<file path="config.mk">
export PLATFORM = ihp-sg13g2
export DESIGN_NAME = fphub_adder_arbiter
export DESIGN_NICKNAME = d
export VERILOG_FILES = /design/src/rtl/fphub_adder_arbiter.sv
export SDC_FILE = /design/constraint.sdc
export NUM_CORES = 1
export LEC_CHECK = 0
export ABC_AREA = 1
export BUFFER_PORTS_ARGS = -buffer_cell sg13g2_buf_2
export CAP_MARGIN = 20
export CORE_ASPECT_RATIO = 0.8
export CORE_MARGIN = 24
export CORE_UTILIZATION = 54
export DETAILED_ROUTE_END_ITERATION = 6
export GPL_TIMING_DRIVEN = 0
export HOLD_SLACK_MARGIN = 0.12
export PLACE_DENSITY_LB_ADDON = 0.25
export SYNTH_ARGS = -nofsm -noshare
export SYNTH_HDL_FRONTEND = slang
export SYNTH_HIERARCHICAL = 1
export SYNTH_SLANG_ARGS = --single-unit
</file>
<file path="constraint.sdc">
create_clock -name clk -period 4.6 [get_ports clk]
set_input_delay 0.46 -clock clk [delete_from_list [all_inputs] [get_ports clk]]
set_output_delay 0.46 -clock clk [all_outputs]
set_load 0.05 [all_outputs]
</file>
<file path="src/rtl/fphub_adder_arbiter.sv">
// Two-requester round-robin front end for a single FPHUB adder.
// One result slot (EMPTY/FULL) holds the registered sum and the owner id.
// A new pair can be accepted in the same cycle the held result drains.
// The FPHUB adder itself is combinational: operands carry an implicit
// leading one and an implicit trailing half-ulp one. The exact sum is
// truncated, which is round-to-nearest for HUB numbers. Exponent 0 means
// zero. Overflow clamps to the largest finite magnitude. Underflow flushes
// to zero.

module my_FPHUB_adder #(
    parameter int M = 4,
    parameter int E = 4
) (
    input  logic [E+M:0] x,
    input  logic [E+M:0] y,
    output logic [E+M:0] z
);
    // Alignment room covers every possible exponent difference, so the sum is exact
    localparam int EXT  = 32'd1 << E;
    localparam int WS   = M + 32'd3 + EXT;
    localparam int EMAX = (32'd1 << E) - 32'd1;

    logic          x_big_s;
    logic [E+M:0]  a_s;
    logic [E+M:0]  b_s;
    logic [M+1:0]  sig_a_s;
    logic [M+1:0]  sig_b_s;
    logic [WS-1:0] wa_s;
    logic [WS-1:0] wb_s;
    logic [WS-1:0] sum_s;
    int            p_s;
    int            er_s;

    // Order by magnitude, align the exact significands, add, then normalise and truncate
    always_comb begin
        x_big_s = (x[E+M-1:0] >= y[E+M-1:0]);
        a_s     = x_big_s ? x : y;
        b_s     = x_big_s ? y : x;
        if (a_s[E+M-1:M] == '0) begin
            sig_a_s = '0;
        end else begin
            sig_a_s = {1'b1, a_s[M-1:0], 1'b1};
        end
        if (b_s[E+M-1:M] == '0) begin
            sig_b_s = '0;
        end else begin
            sig_b_s = {1'b1, b_s[M-1:0], 1'b1};
        end
        wa_s = WS'(sig_a_s) << EXT;
        wb_s = (WS'(sig_b_s) << EXT) >> (a_s[E+M-1:M] - b_s[E+M-1:M]);
        if (a_s[E+M] == b_s[E+M]) begin
            sum_s = wa_s + wb_s;
        end else begin
            sum_s = wa_s - wb_s;
        end
        p_s = 32'd0;
        for (int i = 0; i < WS; i++) begin
            p_s = sum_s[i] ? i : p_s;
        end
        er_s = int'(a_s[E+M-1:M]) + p_s - (M + 32'd1 + EXT);
        if ((sum_s == '0) || (er_s <= 32'sd0)) begin
            z = '0;
        end else if (er_s > EMAX) begin
            z = {a_s[E+M], {E{1'b1}}, {M{1'b1}}};
        end else begin
            z = {a_s[E+M], er_s[E-1:0], M'((sum_s << (WS - 32'd1 - p_s)) >> (WS - 32'd1 - M))};
        end
    end
endmodule

module fphub_adder_arbiter #(
    parameter int M = 4,
    parameter int E = 4
) (
    input  logic         clk,
    input  logic         rst_n,
    input  logic         req0_valid,
    output logic         req0_ready,
    input  logic [E+M:0] req0_x,
    input  logic [E+M:0] req0_y,
    input  logic         req1_valid,
    output logic         req1_ready,
    input  logic [E+M:0] req1_x,
    input  logic [E+M:0] req1_y,
    output logic         res_valid,
    input  logic         res_ready,
    output logic [E+M:0] res_z,
    output logic         res_id,
    output logic [15:0]  ops_done
);
    localparam int W = E + M + 1;

    typedef enum logic {
        EMPTY = 1'b0,
        FULL  = 1'b1
    } slot_state_t;

    slot_state_t  state_r;
    logic         last_grant_r;
    logic [W-1:0] res_z_r;
    logic         res_id_r;
    logic [15:0]  ops_done_r;

    logic         grant_s;
    logic         slot_free_s;
    logic         accept_s;
    logic         drain_s;
    logic [W-1:0] add_x_s;
    logic [W-1:0] add_y_s;
    logic [W-1:0] add_z_s;

    // Round-robin grant, slot availability, readies and the adder operand mux
    always_comb begin
        if (req0_valid && req1_valid) begin
            grant_s = ~last_grant_r;
        end else if (req1_valid) begin
            grant_s = 1'b1;
        end else begin
            grant_s = 1'b0;
        end
        slot_free_s = (state_r == EMPTY) || res_ready;
        req0_ready  = slot_free_s && !grant_s;
        req1_ready  = slot_free_s && grant_s;
        if (grant_s) begin
            accept_s = req1_valid && req1_ready;
            add_x_s  = req1_x;
            add_y_s  = req1_y;
        end else begin
            accept_s = req0_valid && req0_ready;
            add_x_s  = req0_x;
            add_y_s  = req0_y;
        end
        drain_s = (state_r == FULL) && res_ready;
    end

    my_FPHUB_adder #(.M(M), .E(E)) u_adder (
        .x (add_x_s),
        .y (add_y_s),
        .z (add_z_s)
    );

    // Result slot: load on accept (even while draining), empty on drain alone
    always_ff @(posedge clk or negedge rst_n) begin
        if (!rst_n) begin
            state_r      <= EMPTY;
            last_grant_r <= 1'b1;
            res_z_r      <= '0;
            res_id_r     <= 1'b0;
        end else if (accept_s) begin
            state_r      <= FULL;
            last_grant_r <= grant_s;
            res_z_r      <= add_z_s;
            res_id_r     <= grant_s;
        end else if (drain_s) begin
            state_r      <= EMPTY;
        end else begin
            state_r      <= state_r;
        end
    end

    // Saturating count of completed result handshakes
    always_ff @(posedge clk or negedge rst_n) begin
        if (!rst_n) begin
            ops_done_r <= 16'd0;
        end else if (drain_s && (ops_done_r != 16'hFFFF)) begin
            ops_done_r <= ops_done_r + 16'd1;
        end else begin
            ops_done_r <= ops_done_r;
        end
    end

    assign res_valid = (state_r == FULL);
    assign res_z     = res_z_r;
    assign res_id    = res_id_r;
    assign ops_done  = ops_done_r;
endmodule

</file>
==> impl_metrics.yaml, run 1 <==
floorplan:
  n_tap_cell: 0
  initial_utilization: 0.5682
  die_h_microns: 147.3
  fp.dieW_microns: 172.1
  core_sq_um: 11700
  fp.dieArea_sq_um: 25340
  io_pins: 70
  rows: 25
sta:
  max_freq_mhz: 195.5
  timing.final.ws_setup_ns: -0.5150
  clock-skew-final_ns: 0.01048
  tns_ns: -4.356
  setup_violations: 9
  drv_fanout: 0
  max_slew.worst_pin.slew_ns: 0.4813
  hold_viol_final: 0
  period_needed_ns: 5.115
  finalCritPeriodShare: 1.112
  slew_violations: 0
  rsz0062_at_grt: "yes"
  maxSlewHeadroom: 0.8080
setup_path:
  path_class: "in2reg"
  crit_path_start: "req1_valid"
  r2r_cells: 53
  critPathSlowestCell: "nand3_1"
  cp-start-kind: "input port"
  r2r_start: "last_grant_r$_DFFE_PN1P_"
  r2r_slack_ns: -0.48
  rr_endpoint: "res_z[3]$_DFFE_PN0P_"
  critPathMaxStageDelay_ns: 0.19
  worstPathArrival_ns: 5.21
  path_max_fanout: 8
  cp-end-kind: "flop"
  worstPathRequired_ns: 4.70
clocking:
  holdBufCountCts: 0
  cts_buffers: 5
  htree_levels: 2
  cts_sinks: 28
  root_buffer: "buf_4"
  clkTransAtPathRegs_ns: 0.06
  cts_tree: "done"
  clk_path_buf_depth: 2
  clock_latency_ns: 0.21
place:
  numPortBuffers: 69
  post-place-cells: 705
  post-place-ws_ns: -1.567
  place_congestion: 0.5619
  dp_hpwl_mm: 12.68
synth:
  syn_area_sq_um: 6650
  seq_area_frac_synth: 0.2063
  ys_ff_latch: 28
  synth_nets: 656
  synthMuxAreaShare: 0.07913
  synth_comb_area_leader: "simple AND/OR/NAND/NOR gates"
  synthSimpleGateAreaFrac: 0.4739
  yosys_warnings: 4
  synth_top_area_frac: 0.2063
  syn_area_per_cell_sq_um: 10.81
  synth_cell_types: 32
  synthXorXnorAreaFrac: 0.06549
  synth_compound_area_frac: 0.08621
  synth_top_cells_by_area: "dfrbpq_1 (21%), nand2_1 (19%), nand3_1 (8.7%)"
  synth_area_leader_cell: "dfrbpq_1"
  synthCells: 615
final_layout:
  final_nets: 881
  fin_cells: 838
  antennaDiodeCount: 0
  layout-drive-gt1-share: 0.2530
  area_growth_pct: 34.46
  post-route-util: 0.7640
pwr:
  p_leak_nw: 239.1
  peakVddDrop_mv: 8.175
  power_density_nw_per_um2: 293.3
route:
  drt_iter0_drc: 402
  detailroute.via_count: 5030
  ant_nets: 0
  via_per_inst: 6.002
  drt_first_pass_iters: 5
  wl_per_cell_microns: 23.76
  drc: 0
  drt-total-wl_mm: 19.91
worst_hold_path:
  min_from: "ops_done[7]$_DFFE_PN0P_"
  whs_path_depth: 2
  whs_endpoint: "ops_done[7]$_DFFE_PN0P_"
  hp-class: "reg2reg"
run_status:
  status: "finished, violations left"
  violations: "setup timing"
grt:
  grt_usage: 0.09592
  antenna_found_initial: 0
  grt_pass1_wl_mm: 28.77
  grt_pass1_vias: 4588
  overflow: 0
  grt_max_degree: 9
flow_run:
  max-cap-violations: 0
==> flip-flops by register name (all words and copies together) (netlist names) <==
name          cells
ops_done         16
res_z             9
last_grant_r      1
res_id            1
res_valid         1
==> layout make-up <==
class / instances / area [sq um]
Inverter: 76 / 457.2
Sequential cell: 28 / 1372
Clock buffer: 5 / 72.58
Timing Repair Buffer: 220 / 1987
Fill cell: 541 / 2762
Multi-Input combinational cell: 495 / 4857
Buffer: 14 / 196.0
==> report_power, final <==
group | internal (mW) | switching (mW) | total (mW)
Combinational | 0.877 | 1.20 | 2.08
Clock | 0.0404 | 0.0564 | 0.0969
Sequential | 0.419 | 0.0286 | 0.447
Total | 1.34 | 1.29 | 2.62
==> metal layers <==
metal / routed length (microns) / GRT usage / part of all wire / up-vias
Metal1: - / - / - / 2425
Metal5: 22 / 0 / 0.0011 / -
Metal3: 8194 / 0.1493 / 0.41 / 367
Metal4: 2269 / 0.009502 / 0.11 / 6
Metal2: 9426 / 0.2346 / 0.47 / 2232
==> logic make-up after synthesis <==
| kind of cell | after synthesis |
|---|---|
| xor+xnor | 30 |
| mux | 29 |
| buf+inv | 92 |
| compound gates | 61 |
| simple gates | 375 |
| flops | 28 |
==> synth_stat cells, drive strengths merged <==
cell / number
nand3: 64
nor2: 53
or2: 1
and2: 2
a21o: 3
a22oi: 2
and3: 1
nand4: 5
inv: 76
xnor2: 21
nor2b: 17
o21ai: 28
nor4: 1
buf: 16
xor2: 9
nor3: 14
dfrbpq: 28
nand2b: 15
a21oi: 28
nand2: 202
mux2: 29
==> repair_timing <==
item                       CTS  global route
pin swaps                   39            48
setup buffers              100            34
gates resized for setup     62            36
setup endpoints to repair    9             9
==> worst max path at each step <==
stage | slack [ns] | depth (start not counted) | end
2_1_floorplan | 0.03 | 45 | res_z[0]$_DFFE_PN0P_
3_3_place_gp | -0.82 | 45 | res_z[6]$_DFFE_PN0P_
3_5_place_dp | -1.57 | 47 | res_z[6]$_DFFE_PN0P_
4_1_cts | -0.02 | 51 | res_z[6]$_DFFE_PN0P_
5_1_grt | -0.75 | 51 | res_z[1]$_DFFE_PN0P_
6_report | -0.51 | 54 | res_z[3]$_DFFE_PN0P_
==> layout by cell type, fill, tap and decap left out, drive strengths merged, types with 5 or more instances in the layout <==
master / instances
a21oi: 28
buf: 239
dfrbpq: 28
inv: 76
mux2: 29
nand2: 202
nand2b: 15
nand3: 64
nand4: 5
nor2: 53
nor2b: 17
nor3: 14
o21ai: 28
xnor2: 21
xor2: 9
==> stage by stage <==
stage | power (mW) | instance area [sq um] | hold slack (ns)
6_report | 2.623 | 8941 | 0.3049
5_1_grt | 2.814 | 8941 | 0.3282
4_1_cts | 2.312 | 8539 | 0.3063
3_5_place_dp | 1.903 | 7432 | 0.2925
3_3_place_gp | 1.839 | 7279 | 0.2867
2_1_floorplan | 1.602 | 6653 | 0.2782
==> critical path, delay by kind of cell <==
| family | cells | cell delay (ns) |
|---|---|---|
| compound gates | 5 | 0.49 |
| xor+xnor | 2 | 0.31 |
| buf+inv | 22 | 1.65 |
| mux | 2 | 0.28 |
| simple gates | 23 | 1.99 |
(Power assumes the default switching activity.)
==> run 2, diff against run 1 <==
--- a/config.mk
+++ b/config.mk
@@ -5,12 +5,11 @@
 export SDC_FILE = /design/constraint.sdc
 export NUM_CORES = 1
 export LEC_CHECK = 0
-export ABC_AREA = 1
 export BUFFER_PORTS_ARGS = -buffer_cell sg13g2_buf_2
 export CAP_MARGIN = 20
-export CORE_ASPECT_RATIO = 0.8
+export CORE_ASPECT_RATIO = 1.4
 export CORE_MARGIN = 24
-export CORE_UTILIZATION = 54
+export CORE_UTILIZATION = 55
 export DETAILED_ROUTE_END_ITERATION = 6
 export GPL_TIMING_DRIVEN = 0
 export HOLD_SLACK_MARGIN = 0.12
==> run 2 against run 1 <==
The run now ends clean. Clock power is 43% higher. Setup slack gained 0.56 ns. Critical path depth is 20 lower. Die area increased by 29%. Synthesized cell count is 31% higher. Via count rose by 48%. Routed wire length up 45%.
==> impl_metrics.yaml, run 2 <==
run_status:
  status: "completed"
grt:
  grt_max_degree: 9
  overflow: 0
  antenna_found_initial: 0
  grt_pass1_wl_mm: 42.00
  grt_usage: 0.1081
  grt_pass1_vias: 6477
worst_hold_path:
  hp-class: "reg2reg"
sta:
  maxSlewHeadroom: 0.8254
  max_slew.worst_pin.slew_ns: 0.4377
  clock-skew-final_ns: 0.004700
  setup_violations: 0
  finalCritPeriodShare: 0.9898
  slew_violations: 0
  drv_fanout: 0
  period_needed_ns: 4.553
  max_freq_mhz: 219.6
  hold_viol_final: 0
  rsz0062_at_grt: "yes"
  tns_ns: 0
floorplan:
  rows: 40
  n_tap_cell: 0
  io_pins: 70
  die_h_microns: 204.8
  fp.dieW_microns: 160.0
  core_sq_um: 16910
  fp.dieArea_sq_um: 32780
  initial_utilization: 0.5715
synth:
  syn_area_per_cell_sq_um: 11.99
  syn_area_sq_um: 9663
  yosys_warnings: 4
  ys_ff_latch: 28
  synth_area_leader_cell: "dfrbpq_1"
  synth.most_common_cell: "nand2_1"
  synth_common_cells: "nand2_1 (80), o21ai_1 (64), a21oi_1 (63)"
  seq_area_frac_synth: 0.1420
  synth_nets: 847
  synthCells: 806
  synth_cell_types: 38
  synth_top_cells_by_area: "dfrbpq_1 (14%), mux2_1 (11%), nand2_1 (6.0%)"
  synthFlopType: "dfrbpq_1"
  synth_top_area_frac: 0.1420
route:
  drc: 0
  drt_first_pass_iters: 5
  wl_metal3_mm: 10.29
  wl_per_cell_microns: 28.19
  ant_nets: 0
  wl_metal2_mm: 13.78
  wl_metal4_mm: 4.641
  detailroute.via_count: 7434
  via_per_inst: 7.281
  drt-total-wl_mm: 28.79
  drt_iter0_drc: 833
final_layout:
  stdcell_area_sq_um: 11960
  largest_reg_flops: 16
  area_growth_pct: 23.77
  layout-drive-gt1-share: 0.2067
  final_nets: 1064
  final_cell_mix: "buf_1 (134), buf_2 (105), nand2_1 (77)"
  post-route-util: 0.7073
  final_common_cell: "buf_1"
  antennaDiodeCount: 0
clocking:
  cts_tree: "done"
  clk_path_buf_depth: 2
  cts_sinks: 28
  root_buffer: "buf_8"
  clock_latency_ns: 0.15
  holdBufCountCts: 0
  cts_buffers: 5
  htree_levels: 2
  clkTransAtPathRegs_ns: 0.03
setup_path:
  worstPathRequired_ns: 4.63
  cp-end-kind: "flop"
  critPathMaxStageDelay_ns: 0.23
  path_class: "in2reg"
  critPathSlowestCell: "a21oi_1"
  path_max_fanout: 8
  cp-start-kind: "input port"
  worstPathArrival_ns: 4.58
place:
  placed_cell_area_sq_um: 10560
  place_congestion: 0.5330
  numPortBuffers: 69
  dp_hpwl_mm: 21.76
flow_run:
  max-cap-violations: 0
pwr:
  power_density_nw_per_um2: 210.2
  peakVddDrop_mv: 3.214
  p_leak_nw: 384.7
==> run 2: cell count changes in the layout (fill, tap and decap cells not counted), sizes merged, moves of 19 or more <==
| cell | delta |
|---|---|
| o21ai | +36 |
| a21oi | +46 |
| a221oi | +31 |
| a22oi | +19 |
| a21o | +34 |
| and2 | +24 |
| nand3 | -22 |
| nand2 | -119 |
| mux2 | +29 |
| nor4 | +20 |
| buf | +48 |
| inv | -54 |
==> run 2: area by class of cell <==
class,instances,area [sq um]
fill,870,4950
sequential,28,1372
buffer,64,742.1
timing repair buffer,218,2039
multi-input combinational,684,7559
inverter,22,130.6
clock buffer,5,117.9
==> run 2: kinds of logic (layout without fill, tap and decap cells) <==
family,Yosys count,after routing,share of synthesized area
AOI/OAI and AO/OA,227,227,0.2549
xor gates and xnor gates,30,30,0.04507
buffers and inverters,94,309,0.09107
DFF,28,28,0.1420
muxes,60,60,0.1168
and+or+nand+nor,367,367,0.3502
==> run 2: per-stage QoR <==
| step | setup WS (ns) | power [mW] | instances | hold WS (ns) |
|---|---|---|---|---|
| after detailed placement | -1.155 | 2.079 | 912 | 0.2979 |
| after CTS | 0.005520 | 2.329 | 960 | 0.3078 |
| after global routing | -0.1512 | 2.656 | 1021 | 0.3258 |
| after global placement | -0.2847 | 2.011 | 875 | 0.2820 |
| after floorplan | 0.5128 | 1.688 | 806 | 0.2834 |
| final | 0.04694 | 2.514 | 1021 | 0.3075 |
==> run 2: layer usage <==
layer   part of all wire  track usage
Metal2              0.48       0.2976
Metal3              0.36       0.1332
Metal4              0.16      0.02429
Metal5            0.0029            0
==> run 2: where the power goes <==
group / switching [mW] / total, mW / internal [mW]
Combinational: 1.10 / 1.92 / 0.820
Sequential: 0.0349 / 0.456 / 0.421
Clock: 0.0580 / 0.139 / 0.0804
Total: 1.19 / 2.51 / 1.32
==> run 2: path summary, 6_finish.rpt <==
check	start	end	slack [ns]	cells past startpoint
max in group asynchronous	rst_n	ops_done[4]$_DFFE_PN0P_	3.56	3
max	req0_valid	res_z[1]$_DFFE_PN0P_	0.05	34
min in group asynchronous	rst_n	res_z[5]$_DFFE_PN0P_	0.71	2
min reg2reg	last_grant_r$_DFFE_PN1P_	last_grant_r$_DFFE_PN1P_	0.31	2
max reg2reg	last_grant_r$_DFFE_PN1P_	res_z[1]$_DFFE_PN0P_	0.23	32
min	last_grant_r$_DFFE_PN1P_	last_grant_r$_DFFE_PN1P_	0.31	2
==> run 2: what timing repair did <==
| action | CTS | global route |
|---|---|---|
| setup buffers | 43 | 70 |
| endpoints found under the setup margin | 9 | 9 |
| gates resized for setup | 43 | 59 |
| pin swaps | 26 | 36 |
| cloned | 0 | 0 |
==> run 2: critical path, delay by kind of cell <==
family / cells / cell delay (ns)
AOI/OAI and AO/OA: 11 / 1.57
buffers and inverters: 15 / 1.46
and+or+nand+nor: 6 / 0.84
muxes: 2 / 0.28
==> run 3, diff against run 2 <==
--- a/config.mk
+++ b/config.mk
@@ -8,7 +8,6 @@
 export BUFFER_PORTS_ARGS = -buffer_cell sg13g2_buf_2
 export CAP_MARGIN = 20
 export CORE_ASPECT_RATIO = 1.4
-export CORE_MARGIN = 24
 export CORE_UTILIZATION = 55
 export DETAILED_ROUTE_END_ITERATION = 6
 export GPL_TIMING_DRIVEN = 0
==> run 3 against run 2 <==
Sequential cell count stayed put. Critical path type unchanged. Total power is 0.37% higher. Hold slack better by 0.0021 ns. Global-route usage is 2.1 points higher. Utilization is 1.4 points lower. Cell area hardly changed. Routed wire length is 1.7% lower.
==> impl_metrics.yaml, run 3 (same netlist as run 2, synthesis figures left out) <==
clocking:
  cts_tree: "done"
  root_buffer: "buf_8"
  clkTransAtPathRegs_ns: 0.03
  holdBufCountCts: 0
  clk_path_buf_depth: 2
  clock_latency_ns: 0.15
  cts_sinks: 28
  htree_levels: 2
  cts_buffers: 5
floorplan:
  io_pins: 70
  n_tap_cell: 0
  die_h_microns: 191.8
  fp.dieW_microns: 147.0
  core_sq_um: 17260
  rows: 41
  fp.dieArea_sq_um: 28200
  initial_utilization: 0.5599
place:
  placed_cell_area_sq_um: 10570
  dp_hpwl_mm: 21.75
  post-place-ws_ns: -1.221
  place_congestion: 0.5278
  post-place-cells: 913
  numPortBuffers: 69
pwr:
  combPwrFrac: 0.764
  pwr-share-clk: 0.055
  netSwitchingPower_mw: 1.190
  p_int_mw: 1.333
  power.share.sequential: 0.181
  p_sw_frac: 0.4716
  p_leak_nw: 403.5
  power_density_nw_per_um2: 210.9
  peakVddDrop_mv: 4.121
route:
  drt_iter0_drc: 713
  wl_per_cell_microns: 27.71
  drc: 0
  drt_first_pass_iters: 4
  drt-total-wl_mm: 28.29
  ant_nets: 0
  via_per_inst: 7.256
  detailroute.via_count: 7408
sta:
  clock-skew-final_ns: 0.004321
  drv_fanout: 0
  finalCritPeriodShare: 0.9833
  timing.final.ws_setup_ns: 0.07696
  max_slew.worst_pin.slew_ns: 0.4350
  hold_viol_final: 0
  slew_violations: 0
  setup_violations: 0
  maxSlewHeadroom: 0.8265
  rsz0062_at_grt: "yes"
  max_freq_mhz: 221.1
  period_needed_ns: 4.523
grt:
  overflow: 0
  grt_pass1_vias: 6684
  grt_usage: 0.1290
  grt_pass1_wl_mm: 42.72
  grt_max_degree: 9
  antenna_found_initial: 0
final_layout:
  seqCellArea_sq_um: 1372
  largest_reg_flops: 16
  post-route-util: 0.6933
  final_nets: 1064
  layout-drive-gt1-share: 0.2096
  fillers: 921
  final_cell_mix: "buf_1 (130), buf_2 (106), nand2_1 (79)"
  stdcell_area_sq_um: 11970
  antennaDiodeCount: 0
  final_common_cell: "buf_1"
  area_growth_pct: 23.83
  multi_input_area_sq_um: 7548
  fin_cells: 1021
setup_path:
  path_class: "in2reg"
  r2r_cells: 36
  path_common_cell: "buf_8"
  cp-start-kind: "input port"
  worstPathArrival_ns: 4.55
  critPathSlowestCell: "o21ai_1"
  critPathMaxStageDelay_ns: 0.20
  worstPathRequired_ns: 4.63
  path_max_fanout: 8
  cp-end-kind: "flop"
worst_hold_path:
  whs_path_depth: 1
  hp-class: "reg2reg"
flow_run:
  max-cap-violations: 0
run_status:
  status: "completed"
run 3: cell types whose count changed in the layout (fill, tap and decap cells not counted), moves of 2 or more:
cell,change
nor2_2,-2
nor3_2,+2
nor2_1,+2
buf_1,-4
buf_8,+3
nand2_2,-2
nand2_1,+2
nor3_1,-2
run 3: final timing paths:
path                                          start                  endpoint  slack [ns]
min                        ops_done[12]$_DFFE_PN0P_  ops_done[12]$_DFFE_PN0P_        0.31
max reg2reg                last_grant_r$_DFFE_PN1P_      res_z[4]$_DFFE_PN0P_        0.27
min in group asynchronous                     rst_n   ops_done[9]$_DFFE_PN0P_        0.61
max                                      req0_valid      res_z[4]$_DFFE_PN0P_        0.08
min reg2reg                ops_done[12]$_DFFE_PN0P_  ops_done[12]$_DFFE_PN0P_        0.31
max in group asynchronous                     rst_n   ops_done[5]$_DFFE_PN0P_        3.41
run 3: layout make-up:
cell class | count | share of cell area
buffer | 65 | 0.06202
sequential | 28 | 0.1146
clock buffer | 5 | 0.009856
timing repair buffer | 217 | 0.1721
inverter | 22 | 0.01061
multi-input combinational | 684 | 0.6308
run 3: metal layers:
layer | part of all wire | global-route usage | up-vias | wire length, microns
Metal1 | - | - | 3380 | -
Metal2 | 0.48 | 0.3526 | 3333 | 13470
Metal3 | 0.35 | 0.1594 | 685 | 9955
Metal4 | 0.17 | 0.03263 | 10 | 4834
Metal5 | 0.0011 | 0 | - | 31
run 3: per-stage QoR:
stage / TNS, ns / total power [mW] / hold slack, ns
after CTS: 0 / 2.367 / 0.3121
final: 0 / 2.523 / 0.3096
after detailed placement: -10.64 / 2.084 / 0.3002
after floorplan: 0 / 1.688 / 0.2834
after global placement: -2.632 / 2.009 / 0.2965
after global routing: -1.640 / 2.675 / 0.3241
run 3: power groups by stage:
stage                     clock (mW)  sequential [mW]  combinational [mW]
after floorplan                    0            0.558                1.13
after global placement             0            0.455                1.55
after detailed placement           0            0.460                1.62
after CTS                      0.140            0.458                1.77
after global routing           0.148            0.462                2.07
final                          0.138            0.457                1.93
run 3: critical path: cells and delay by family:
kind | cells | cell delay, ns
buffers and inverters | 18 | 1.68
AOI/OAI and AO/OA | 12 | 1.53
and+or+nand+nor | 5 | 0.49
muxes | 2 | 0.29
xor gates and xnor gates | 1 | 0.09
run 3: what timing repair did:
| action | CTS | global route |
|---|---|---|
| gates cloned | 0 | 0 |
| pin swaps | 33 | 35 |
| setup endpoints to repair | 9 | 9 |
| hold endpoints to repair | 0 | 0 |
| setup buffers | 66 | 45 |
| gates resized for setup | 42 | 60 |
